`src/rtl/prm_scan_pkg.sv`:
```
// Shared types and default sizes for the PRM edge-scan controller and its accumulator.
package prm_scan_pkg;

  typedef enum logic [1:0] {
    ST_IDLE  = 2'd0,
    ST_SCAN  = 2'd1,
    ST_DRAIN = 2'd2,
    ST_DONE  = 2'd3
  } scan_state_e;

  localparam int PRM_CODE_W    = 15;
  localparam int PRM_NUM_EDGES = 16;
  localparam int PRM_CNT_W     = 16;

endpackage

```
`src/rtl/prm_edge_scan_ctrl_if.sv`:
```
// Scan control, obstacle stream, checker bank and result handshake of the edge-scan controller.
interface prm_edge_scan_ctrl_if #(
  parameter int NUM_EDGES = 16,
  parameter int CODE_W    = 15,
  parameter int CNT_W     = 16
);
  logic                 start;
  logic                 busy;
  logic                 obs_valid;
  logic                 obs_ready;
  logic [CODE_W-1:0]    obs_code;
  logic                 obs_last;
  logic [CODE_W-1:0]    chk_code;
  logic [NUM_EDGES-1:0] chk_mask;
  logic                 res_valid;
  logic                 res_ready;
  logic [NUM_EDGES-1:0] res_blocked;
  logic [CNT_W-1:0]     res_count;

  modport master (
    output start, obs_valid, obs_code, obs_last, chk_mask, res_ready,
    input  busy, obs_ready, chk_code, res_valid, res_blocked, res_count
  );

  modport slave (
    input  start, obs_valid, obs_code, obs_last, chk_mask, res_ready,
    output busy, obs_ready, chk_code, res_valid, res_blocked, res_count
  );
endinterface

```
`src/rtl/prm_scan_accum.sv`:
```
// Checker input register, one-deep stage flag, blocked-edge OR accumulator and saturating code counter.
module prm_scan_accum
  import prm_scan_pkg::*;
#(
  parameter int NUM_EDGES = PRM_NUM_EDGES,
  parameter int CODE_W    = PRM_CODE_W,
  parameter int CNT_W     = PRM_CNT_W
) (
  input  logic                 clk,
  input  logic                 rst,
  input  logic                 clr,
  input  logic                 take,
  input  logic [CODE_W-1:0]    code,
  input  logic                 last,
  input  logic [NUM_EDGES-1:0] chk_mask,
  output logic [CODE_W-1:0]    chk_code,
  output logic                 stage_v,
  output logic                 stage_last,
  output logic [NUM_EDGES-1:0] blocked,
  output logic [CNT_W-1:0]     count
);

  always_ff @(posedge clk) begin
    if (rst) begin
      chk_code   <= '0;
      stage_v    <= 1'b0;
      stage_last <= 1'b0;
      blocked    <= '0;
      count      <= '0;
    end else begin
      // chk_mask reflects the code registered on the previous edge
      if (clr) begin
        blocked <= '0;
      end else if (stage_v) begin
        blocked <= blocked | chk_mask;
      end

      if (clr) begin
        count <= '0;
      end else if (take && count != {CNT_W{1'b1}}) begin
        count <= count + 1'b1;
      end

      if (take) begin
        chk_code   <= code;
        stage_v    <= 1'b1;
        stage_last <= last;
      end else begin
        stage_v    <= 1'b0;
      end
    end
  end

endmodule

```
`src/rtl/prm_edge_scan_ctrl.sv`:
```
// Streams obstacle codes through the external edge-checker bank and returns one blocked-edge mask per scan.
// Optional PRM_EARLY_EXIT_EN: once every edge is blocked, remaining codes are swallowed without staging.
module prm_edge_scan_ctrl
  import prm_scan_pkg::*;
#(
  parameter int NUM_EDGES = PRM_NUM_EDGES,
  parameter int CODE_W    = PRM_CODE_W,
  parameter int CNT_W     = PRM_CNT_W
) (
  input  logic                   clk,
  input  logic                   rst,
  prm_edge_scan_ctrl_if.slave    bus
);

  localparam logic [1:0] IDLE  = ST_IDLE;
  localparam logic [1:0] SCAN  = ST_SCAN;
  localparam logic [1:0] DRAIN = ST_DRAIN;
  localparam logic [1:0] DONE  = ST_DONE;

  logic [1:0]           state;
  logic                 obs_ready;
  logic                 hs;
  logic                 take;
  logic                 discard;
  logic                 clr;
  logic                 stage_v;
  logic                 stage_last;
  logic [NUM_EDGES-1:0] blocked;

  assign obs_ready = (state == SCAN);
  assign hs        = bus.obs_valid & obs_ready;
  assign clr       = (state == IDLE) & bus.start;

`ifdef PRM_EARLY_EXIT_EN
  // Include the mask still in the stage so the code right after the last missing edge is dropped.
  assign discard = &(blocked | (stage_v ? bus.chk_mask : '0));
`else
  assign discard = 1'b0;
`endif

  assign take = hs & ~discard;

  always_ff @(posedge clk) begin
    if (rst) begin
      state <= IDLE;
    end else begin
      case (state)
        IDLE:    if (bus.start) state <= SCAN;
        SCAN:    if (hs && bus.obs_last) state <= DRAIN;
        // A staged code here is the stream tail; an empty stage means the tail was discarded.
        DRAIN:   if (!stage_v || stage_last) state <= DONE;
        DONE:    if (bus.res_ready) state <= IDLE;
        default: state <= IDLE;
      endcase
    end
  end

  prm_scan_accum #(
    .NUM_EDGES (NUM_EDGES),
    .CODE_W    (CODE_W),
    .CNT_W     (CNT_W)
  ) u_accum (
    .clk        (clk),
    .rst        (rst),
    .clr        (clr),
    .take       (take),
    .code       (bus.obs_code),
    .last       (bus.obs_last),
    .chk_mask   (bus.chk_mask),
    .chk_code   (bus.chk_code),
    .stage_v    (stage_v),
    .stage_last (stage_last),
    .blocked    (blocked),
    .count      (bus.res_count)
  );

  assign bus.busy        = (state != IDLE);
  assign bus.obs_ready   = obs_ready;
  assign bus.res_valid   = (state == DONE);
  assign bus.res_blocked = blocked;

endmodule
```
`src/flat_wrapper.sv`:
```
// flat-port wrapper written by rule: the top's interface ports become plain ports
module prm_edge_scan_ctrl_flat import prm_scan_pkg::*;
#(
  parameter int NUM_EDGES = PRM_NUM_EDGES,
  parameter int CODE_W    = PRM_CODE_W,
  parameter int CNT_W     = PRM_CNT_W
)
  (clk, rst, bus_start, bus_obs_valid, bus_obs_code, bus_obs_last, bus_chk_mask, bus_res_ready, bus_busy, bus_obs_ready, bus_chk_code, bus_res_valid, bus_res_blocked, bus_res_count);
  prm_edge_scan_ctrl_if #(.NUM_EDGES(NUM_EDGES), .CODE_W(CODE_W), .CNT_W(CNT_W)) bus_i ();
  input  logic clk;
  input  logic rst;
  input wire logic [$bits(bus_i.start)-1:0] bus_start;
  input wire logic [$bits(bus_i.obs_valid)-1:0] bus_obs_valid;
  input wire logic [$bits(bus_i.obs_code)-1:0] bus_obs_code;
  input wire logic [$bits(bus_i.obs_last)-1:0] bus_obs_last;
  input wire logic [$bits(bus_i.chk_mask)-1:0] bus_chk_mask;
  input wire logic [$bits(bus_i.res_ready)-1:0] bus_res_ready;
  output wire logic [$bits(bus_i.busy)-1:0] bus_busy;
  output wire logic [$bits(bus_i.obs_ready)-1:0] bus_obs_ready;
  output wire logic [$bits(bus_i.chk_code)-1:0] bus_chk_code;
  output wire logic [$bits(bus_i.res_valid)-1:0] bus_res_valid;
  output wire logic [$bits(bus_i.res_blocked)-1:0] bus_res_blocked;
  output wire logic [$bits(bus_i.res_count)-1:0] bus_res_count;
  assign bus_i.start = bus_start;
  assign bus_i.obs_valid = bus_obs_valid;
  assign bus_i.obs_code = bus_obs_code;
  assign bus_i.obs_last = bus_obs_last;
  assign bus_i.chk_mask = bus_chk_mask;
  assign bus_i.res_ready = bus_res_ready;
  assign bus_busy = bus_i.busy;
  assign bus_obs_ready = bus_i.obs_ready;
  assign bus_chk_code = bus_i.chk_code;
  assign bus_res_valid = bus_i.res_valid;
  assign bus_res_blocked = bus_i.res_blocked;
  assign bus_res_count = bus_i.res_count;
  prm_edge_scan_ctrl #(.NUM_EDGES(NUM_EDGES), .CODE_W(CODE_W), .CNT_W(CNT_W)) u_core (.clk(clk), .rst(rst), .bus(bus_i));
endmodule
```
`config.mk`:
```
export PLATFORM = ihp-sg13g2
export DESIGN_NAME = prm_edge_scan_ctrl_flat
export DESIGN_NICKNAME = d
export VERILOG_FILES = /design/src/rtl/prm_scan_pkg.sv /design/src/rtl/prm_edge_scan_ctrl_if.sv /design/src/rtl/prm_scan_accum.sv /design/src/rtl/prm_edge_scan_ctrl.sv /design/src/flat_wrapper.sv
export SDC_FILE = /design/constraint.sdc
export NUM_CORES = 1
export LEC_CHECK = 0
export BUFFER_PORTS_ARGS = -buffer_cell sg13g2_buf_4
export CORE_ASPECT_RATIO = 1.75
export CORE_UTILIZATION = 51
export CTS_CLUSTER_SIZE = 6
export DETAILED_ROUTE_END_ITERATION = 12
export PLACE_DENSITY = 0.82
export SLEW_MARGIN = 20
export SYNTH_ARGS = -nofsm -noshare
export SYNTH_HDL_FRONTEND = slang
export SYNTH_SLANG_ARGS = --single-unit
```
`constraint.sdc`:
```
create_clock -name clk -period 1.5 [get_ports clk]
set_input_delay 0.225 -clock clk [delete_from_list [all_inputs] [get_ports clk]]
set_output_delay 0.225 -clock clk [all_outputs]
set_load 0.1 [all_outputs]
```
==> results of run 1 <==
-- path summary, 6_finish.rpt --
check / from / endpoint / slack, ns / cells after the start
worst max-delay path: u_core.u_accum.count[6]$_SDFFE_PP0P_ / u_core.u_accum.count[12]$_SDFFE_PP0P_ / 0.32 / 5
worst min-delay path: bus_obs_code[10] / u_core.u_accum.chk_code[10]$_SDFFE_PP0P_ / 0.16 / 3
worst max register to register: u_core.u_accum.count[6]$_SDFFE_PP0P_ / u_core.u_accum.count[12]$_SDFFE_PP0P_ / 0.32 / 5
worst min register to register: u_core.u_accum.blocked[10]$_SDFFE_PP0P_ / u_core.u_accum.blocked[10]$_SDFFE_PP0P_ / 0.29 / 2
-- per-stage QoR --
stage,hold WS [ns],worst slack (ns),instances,area (sq um),power (mW)
after floorplan,0.276,0.00466,292,4580,2.09
after global placement,0.274,0.312,383,5860,2.20
after detailed placement,0.277,0.289,383,5860,2.20
after CTS,0.145,0.310,399,6030,2.73
after global routing,0.131,0.214,399,6030,2.81
final,0.156,0.317,399,6030,2.71
-- kinds of logic after synthesis --
kind of cell / Yosys count
compound gates: 53
other cells: 1
flops: 51
mux: 6
simple gates: 113
buf+inv: 18
-- registers in the layout, indices dropped and copies added (netlist names) --
signal / cells
u_core.state: 2
u_core.u_accum.blocked: 16
u_core.u_accum.chk_code: 15
u_core.u_accum.count: 16
u_core.u_accum.stage_last: 1
u_core.u_accum.stage_v: 1
-- power groups by stage --
stage	combinational [mW]	clock, mW	sequential (mW)
2_1_floorplan	0.0972	0	1.99
3_3_place_gp	0.287	0	1.91
3_5_place_dp	0.289	0	1.91
4_1_cts	0.290	0.560	1.88
5_1_grt	0.310	0.617	1.88
6_report	0.289	0.539	1.88
-- routing by layer --
layer	share of wire, %	wire length [microns]	vias to the layer above	GRT usage [%]
Metal5	0	0	-	0
Metal1	-	-	1118	-
Metal4	1.2	97	0	0
Metal2	57	4570	836	20.8
Metal3	42	3410	25	11.0
-- Yosys cell counts (all sizes together) --
| library cell | number |
|---|---|
| nand3 | 5 |
| or3 | 1 |
| buf | 14 |
| nor2b | 4 |
| nand3b | 2 |
| tiehi | 1 |
| and2 | 9 |
| mux2 | 6 |
| a21o | 1 |
| dfrbpq | 51 |
| or4 | 2 |
| nand2 | 38 |
| nor2 | 30 |
| nor3 | 8 |
| and4 | 3 |
| nand2b | 2 |
| a21oi | 45 |
| or2 | 2 |
| o21ai | 7 |
| nor4 | 2 |
| inv | 4 |
| nand4 | 3 |
| and3 | 2 |
-- layout make-up --
class / instances / area, sq um
Tie cell: 51 / 370
Inverter: 4 / 21.8
Sequential cell: 51 / 2510
Timing Repair Buffer: 105 / 1390
Multi-Input combinational cell: 172 / 1570
Clock inverter: 5 / 27.2
Clock buffer: 11 / 145
Fill cell: 380 / 1960
-- critical path, stage by stage, from the launching register on --
cell and delay, ns:
dfrbpq_2 0.22, nand4_1 0.21, nor4_2 0.24, buf_1 0.17, and4_1 0.18, nor3_1 0.04
-- cells in the final DEF, fill, tap and decap left out --
cell type  count
buf_1         21
nand3b_1       2
nand2_1       38
dfrbpq_1      45
inv_1          9
or2_1          2
and2_1         9
nand4_1        3
nand3_1        5
nor4_2         1
mux2_1         6
and4_1         3
tiehi         51
nor3_1         7
a21o_1         1
nor2b_1        3
dfrbpq_2       6
or3_1          1
and3_1         2
nor2_1        30
a21oi_1       45
or4_1          2
o21ai_1        7
buf_4         95
nand2b_1       2
nor2b_2        1
nor4_1         1
nor3_2         1
==> results_dict.tcl, run 1 <==
set metrics [dict create \
    cap_violations 0 \
    tns_ns 0 \
    worstPathArrival_ns 1.30 \
    critPathKind "flop to flop" \
    synth_top_cell_area_share_pct 59.5 \
    nets 431 \
    status "complete, no violations" \
    grt.total_usage_pct 7.61 \
    cts_resized 0 \
    fin_skew_ns 0.00475 \
    synth.area.mux_share_pct 2.59 \
    p_int_mw 2.22 \
    start_util_pct 52.6 \
    wirelength_microns 8080 \
    chipHeight_microns 155 \
    first_global_vias 2144 \
    postRouteAntennaNets 0 \
    antenna_found_initial 0 \
    leakagePower_nw 157 \
    synth_area_sq_um 4200 \
    yosys.area.top_type "dfrbpq_1" \
    worst_pin_slew_ns 0.338 \
    finalCriticalPeriod_ns 1.18 \
    tap-cell-count 0 \
    dr.pass1.iters 4 \
    crit_required_ns 1.61 \
    clkPwrFrac_pct 19.9 \
    seq_area_frac_synth_pct 59.5 \
    yosys-top-cells-area "dfrbpq_1, a21oi_1, nand2_1, nor2_1, mux2_1" \
    clkLatencyLatePin_ns 0.23 \
    postCtsSetupBuffers 0 \
    viasPerCell 4.96 \
    port-buffer-count 86 \
    synthSimpleGateAreaFrac_pct 23.2 \
    path_max_fanout 6 \
    drv_fanout 0 \
    vias 1979 \
    wl_per_cell_microns 20.2 \
    relSlewSlack_pct 86.5 \
    dieArea_sq_um 16100 \
    max-clock-path-buffers 2 \
    drtIter0Drc 103 \
    period_share_pct 78.9 \
    cts-buffers-inserted 9 \
    fmax_mhz 845 \
    yosysWarnings 1 \
    cts.clk_slew.worst_paths_ns 0.05 \
    root_buffer "buf_4" \
    cts_tree "done" \
    synth_cell_types 26 \
    ir_worst_vdd_mv 5.25 \
    h-tree-depth 3 \
    fp-row-count 31 \
    synth_xor_area_share_pct 0 \
    comb_power_share_pct 10.7 \
    cts_hold_buf 0 \
    die_w_microns 104 \
    critPathCaptureType "flop" \
    gr-total-overflow 0 \
    ioPinCount 87 \
    cts_num_sinks 51 \
    final_hold_viol_count 0 \
    post-route-util_pct 75.5 \
    rsz0062_at_grt "no" \
    p_per_area_nw_per_um2 450 \
    synth_compound_area_share_pct 11.5 \
    worstHoldPathType "input port to flop" \
    synth_comb_area_leader "simple AND/OR/NAND/NOR gates" \
    grt_max_degree 9 \
    antenna_cells 0 \
    place_hpwl_microns 6720 \
    place.gp.congestion 0.548 \
    start_kind "flop" \
    syn2layout_area_growth_pct 43.6 \
    synth_cells 242 \
    setup_viol 0 \
    yosys_register_bits 51 \
    drive_gt1_share_pct 26.1 \
    drc 0 \
    grt_pass1_wl_microns 13400 \
    p_sw_share_pct 18.1 \
    net-switching-power_uw 492 \
    syn_area_per_cell_sq_um 17.3 \
    core_sq_um 7990 \
    slew_viol_final 0 \
    sequentialPowerShare_pct 69.5 \
]
Power figures use the tool's default switching activity.
==> run 2, diff against run 1 <==
- ABC_AREA: default -> 1
- PLACE_DENSITY: 0.82 -> 0.81
- clock period: 1.5 -> 1.2 ns (I/O delays scaled with it)
==> run 2 against run 1 <==
Compared with the run above: the run now ends with setup timing unresolved; non-clock buffer count is 23 higher; clock-buffer cell count unchanged; clock power grew 25%; global-route usage grew 0.51 points; synthesized area increased by 3.1%; combinational power rose to 2.9 times the previous value; highest routed layer unchanged; sequential share of layout area fell by 2.5 points.
==> results_dict.tcl, run 2 <==
set metrics [dict create \
    synth_area_sq_um 4330 \
    worstPathArrival_ns 1.52 \
    clkLatencyLatePin_ns 0.23 \
    postRouteAntennaNets 0 \
    crit_required_ns 1.33 \
    cts_num_sinks 51 \
    critPathKind "flop to flop" \
    period_share_pct 116 \
    drive_gt1_share_pct 29.8 \
    grt.total_usage_pct 8.13 \
    grt_pass1_wl_microns 14500 \
    seq_area_frac_synth_pct 57.7 \
    wirelength_microns 9040 \
    first_global_vias 2231 \
    place_hpwl_microns 7420 \
    h-tree-depth 3 \
    root_buffer "buf_4" \
    final_hold_viol_count 0 \
    ir_worst_vdd_mv 11.7 \
    antenna_found_initial 0 \
    ioPinCount 87 \
    path_max_fanout 7 \
    reg_top3 "u_core.u_accum.blocked (16), u_core.u_accum.count (16), u_core.u_accum.chk_code (15)" \
    setup_viol 16 \
    yosys.area.top_type "dfrbpq_1" \
    cap_violations 0 \
    synthFlopType "dfrbpq_1" \
    cts_hold_buf 0 \
    drtIter0Drc 87 \
    rsz0062_at_grt "yes" \
    violations "setup timing" \
    worst_pin_slew_ns 0.170 \
    syn2layout_area_growth_pct 48.0 \
    relSlewSlack_pct 93.2 \
    nets 481 \
    drv_fanout 0 \
    status "finished, violations left" \
    gr-total-overflow 0 \
    max-clock-path-buffers 2 \
    place_inst 429 \
    finalPower_mw 3.98 \
    syn_area_per_cell_sq_um 16.2 \
    chipHeight_microns 157 \
    viasPerCell 4.85 \
    synth_commonest_cells "dfrbpq_1, nor2_1, a21oi_1, inv_1, nand2_1" \
    dr.pass1.iters 4 \
    grt_max_degree 9 \
    yosysMostFrequentCell "dfrbpq_1" \
    r2r_setup_slack_ns -0.20 \
    synth_top_cell_area_share_pct 57.7 \
    instances_no_fill 449 \
    fp-row-count 31 \
    setup_ws_ns -0.195 \
    fin_skew_ns 0.00689 \
    layout_common_cells "buf_4, tiehi, dfrbpq_1" \
    yosys-top-cells-area "dfrbpq_1, a21oi_1, nor2_1, inv_1, nand2_1" \
    yosys_register_bits 51 \
    leakagePower_nw 148 \
    cts_tree "done" \
    start_kind "flop" \
    dieArea_sq_um 16400 \
    wl_per_cell_microns 20.1 \
    port-buffer-count 86 \
    tap-cell-count 0 \
    cts.clk_slew.worst_paths_ns 0.05 \
    worstHoldPathType "input port to flop" \
    synth_cells 268 \
    p_per_area_nw_per_um2 622 \
    drc 0 \
    final_common_cell "buf_4" \
    core_sq_um 8100 \
    slew_viol_final 0 \
    yosysWarnings 1 \
    place.gp.congestion 0.517 \
    finalCriticalPeriod_ns 1.40 \
    cts-buffers-inserted 9 \
    synth_cell_types 19 \
    vias 2177 \
    fmax_mhz 717 \
    critPathCaptureType "flop" \
    start_util_pct 53.4 \
    die_w_microns 105 \
    antenna_cells 0 \
]
[run 2: cell count changes in the layout (fill, tap and decap cells not counted), moves of 9 or more]
cell | previous run | this run
nand2_1 | 38 | 23
inv_1 | 9 | 37
nor2_2 | 0 | 13
buf_1 | 21 | 38
o21ai_1 | 7 | 18
and2_1 | 9 | 0
nand3_1 | 5 | 15
[run 2: report_power, final]
group | internal (mW) | switching, mW
clock | 0.308 | 0.369
combinational | 0.257 | 0.580
sequential | 2.43 | 0.0406
total | 2.99 | 0.990
[run 2: cell type report]
class	instances	area, sq um
tie cells	51	370
repair buffers	128	1610
inverters	36	207
multi-input cells	167	1540
clock inverters	5	27.2
fillers	360	1690
flip-flops and latches	51	2510
clock buffers	11	145
[run 2: layer usage]
layer	vias up	global-route usage [%]	wire [microns]
Metal1	1202	-	-
Metal3	32	10.6	3340
Metal2	943	23.6	5570
Metal5	-	0	0
Metal4	0	0	138
[run 2: timing repair]
| item | CTS | global route |
|---|---|---|
| endpoints found under the setup margin | 16 | 16 |
| gates resized for setup | 12 | 8 |
| pin swaps | 3 | 2 |
| setup buffers | 4 | 1 |
[run 2: logic make-up after synthesis]
group | share of synthesized area, %
buf+inv | 8.30
simple gates | 18.4
flops | 57.7
other cells | 0.168
compound gates | 12.8
xor+xnor | 2.68
[run 2: critical path: stages, from the launching register on]
cell and delay, ns:
dfrbpq_2 0.20, nand2_2 0.06, nor3_2 0.08, nand4_1 0.15, nor3_2 0.11, nand3_1 0.12, nor3_2 0.11, nand3_1 0.10
buf_4 0.11, nand2_2 0.08, inv_4 0.07, nor2_2 0.07, nor2_2 0.04
[run 2: path summary, 6_finish.rpt]
path                                            from                                       to  cells after the start
max             u_core.u_accum.count[1]$_SDFFE_PP0P_     u_core.u_accum.count[3]$_SDFFE_PP0P_                     12
min                                              rst   u_core.u_accum.stage_last$_SDFFE_PP0P_                      2
max reg2reg     u_core.u_accum.count[1]$_SDFFE_PP0P_     u_core.u_accum.count[3]$_SDFFE_PP0P_                     12
min reg2reg  u_core.u_accum.blocked[13]$_SDFFE_PP0P_  u_core.u_accum.blocked[13]$_SDFFE_PP0P_                      2
[run 2: through the flow]
step	hold slack (ns)	instance area (sq um)	setup WS (ns)	utilization (%)	setup TNS, ns
global route	0.0649	6410	-0.308	79.1	-4.48
detailed placement	0.284	6120	-0.157	75.6	-1.91
global placement	0.280	6120	-0.0971	75.6	-1.35
CTS	0.0753	6370	-0.175	78.7	-2.53
floorplan	0.233	4770	-0.524	-	-7.87
finish	0.0815	6410	-0.195	79.1	-2.80
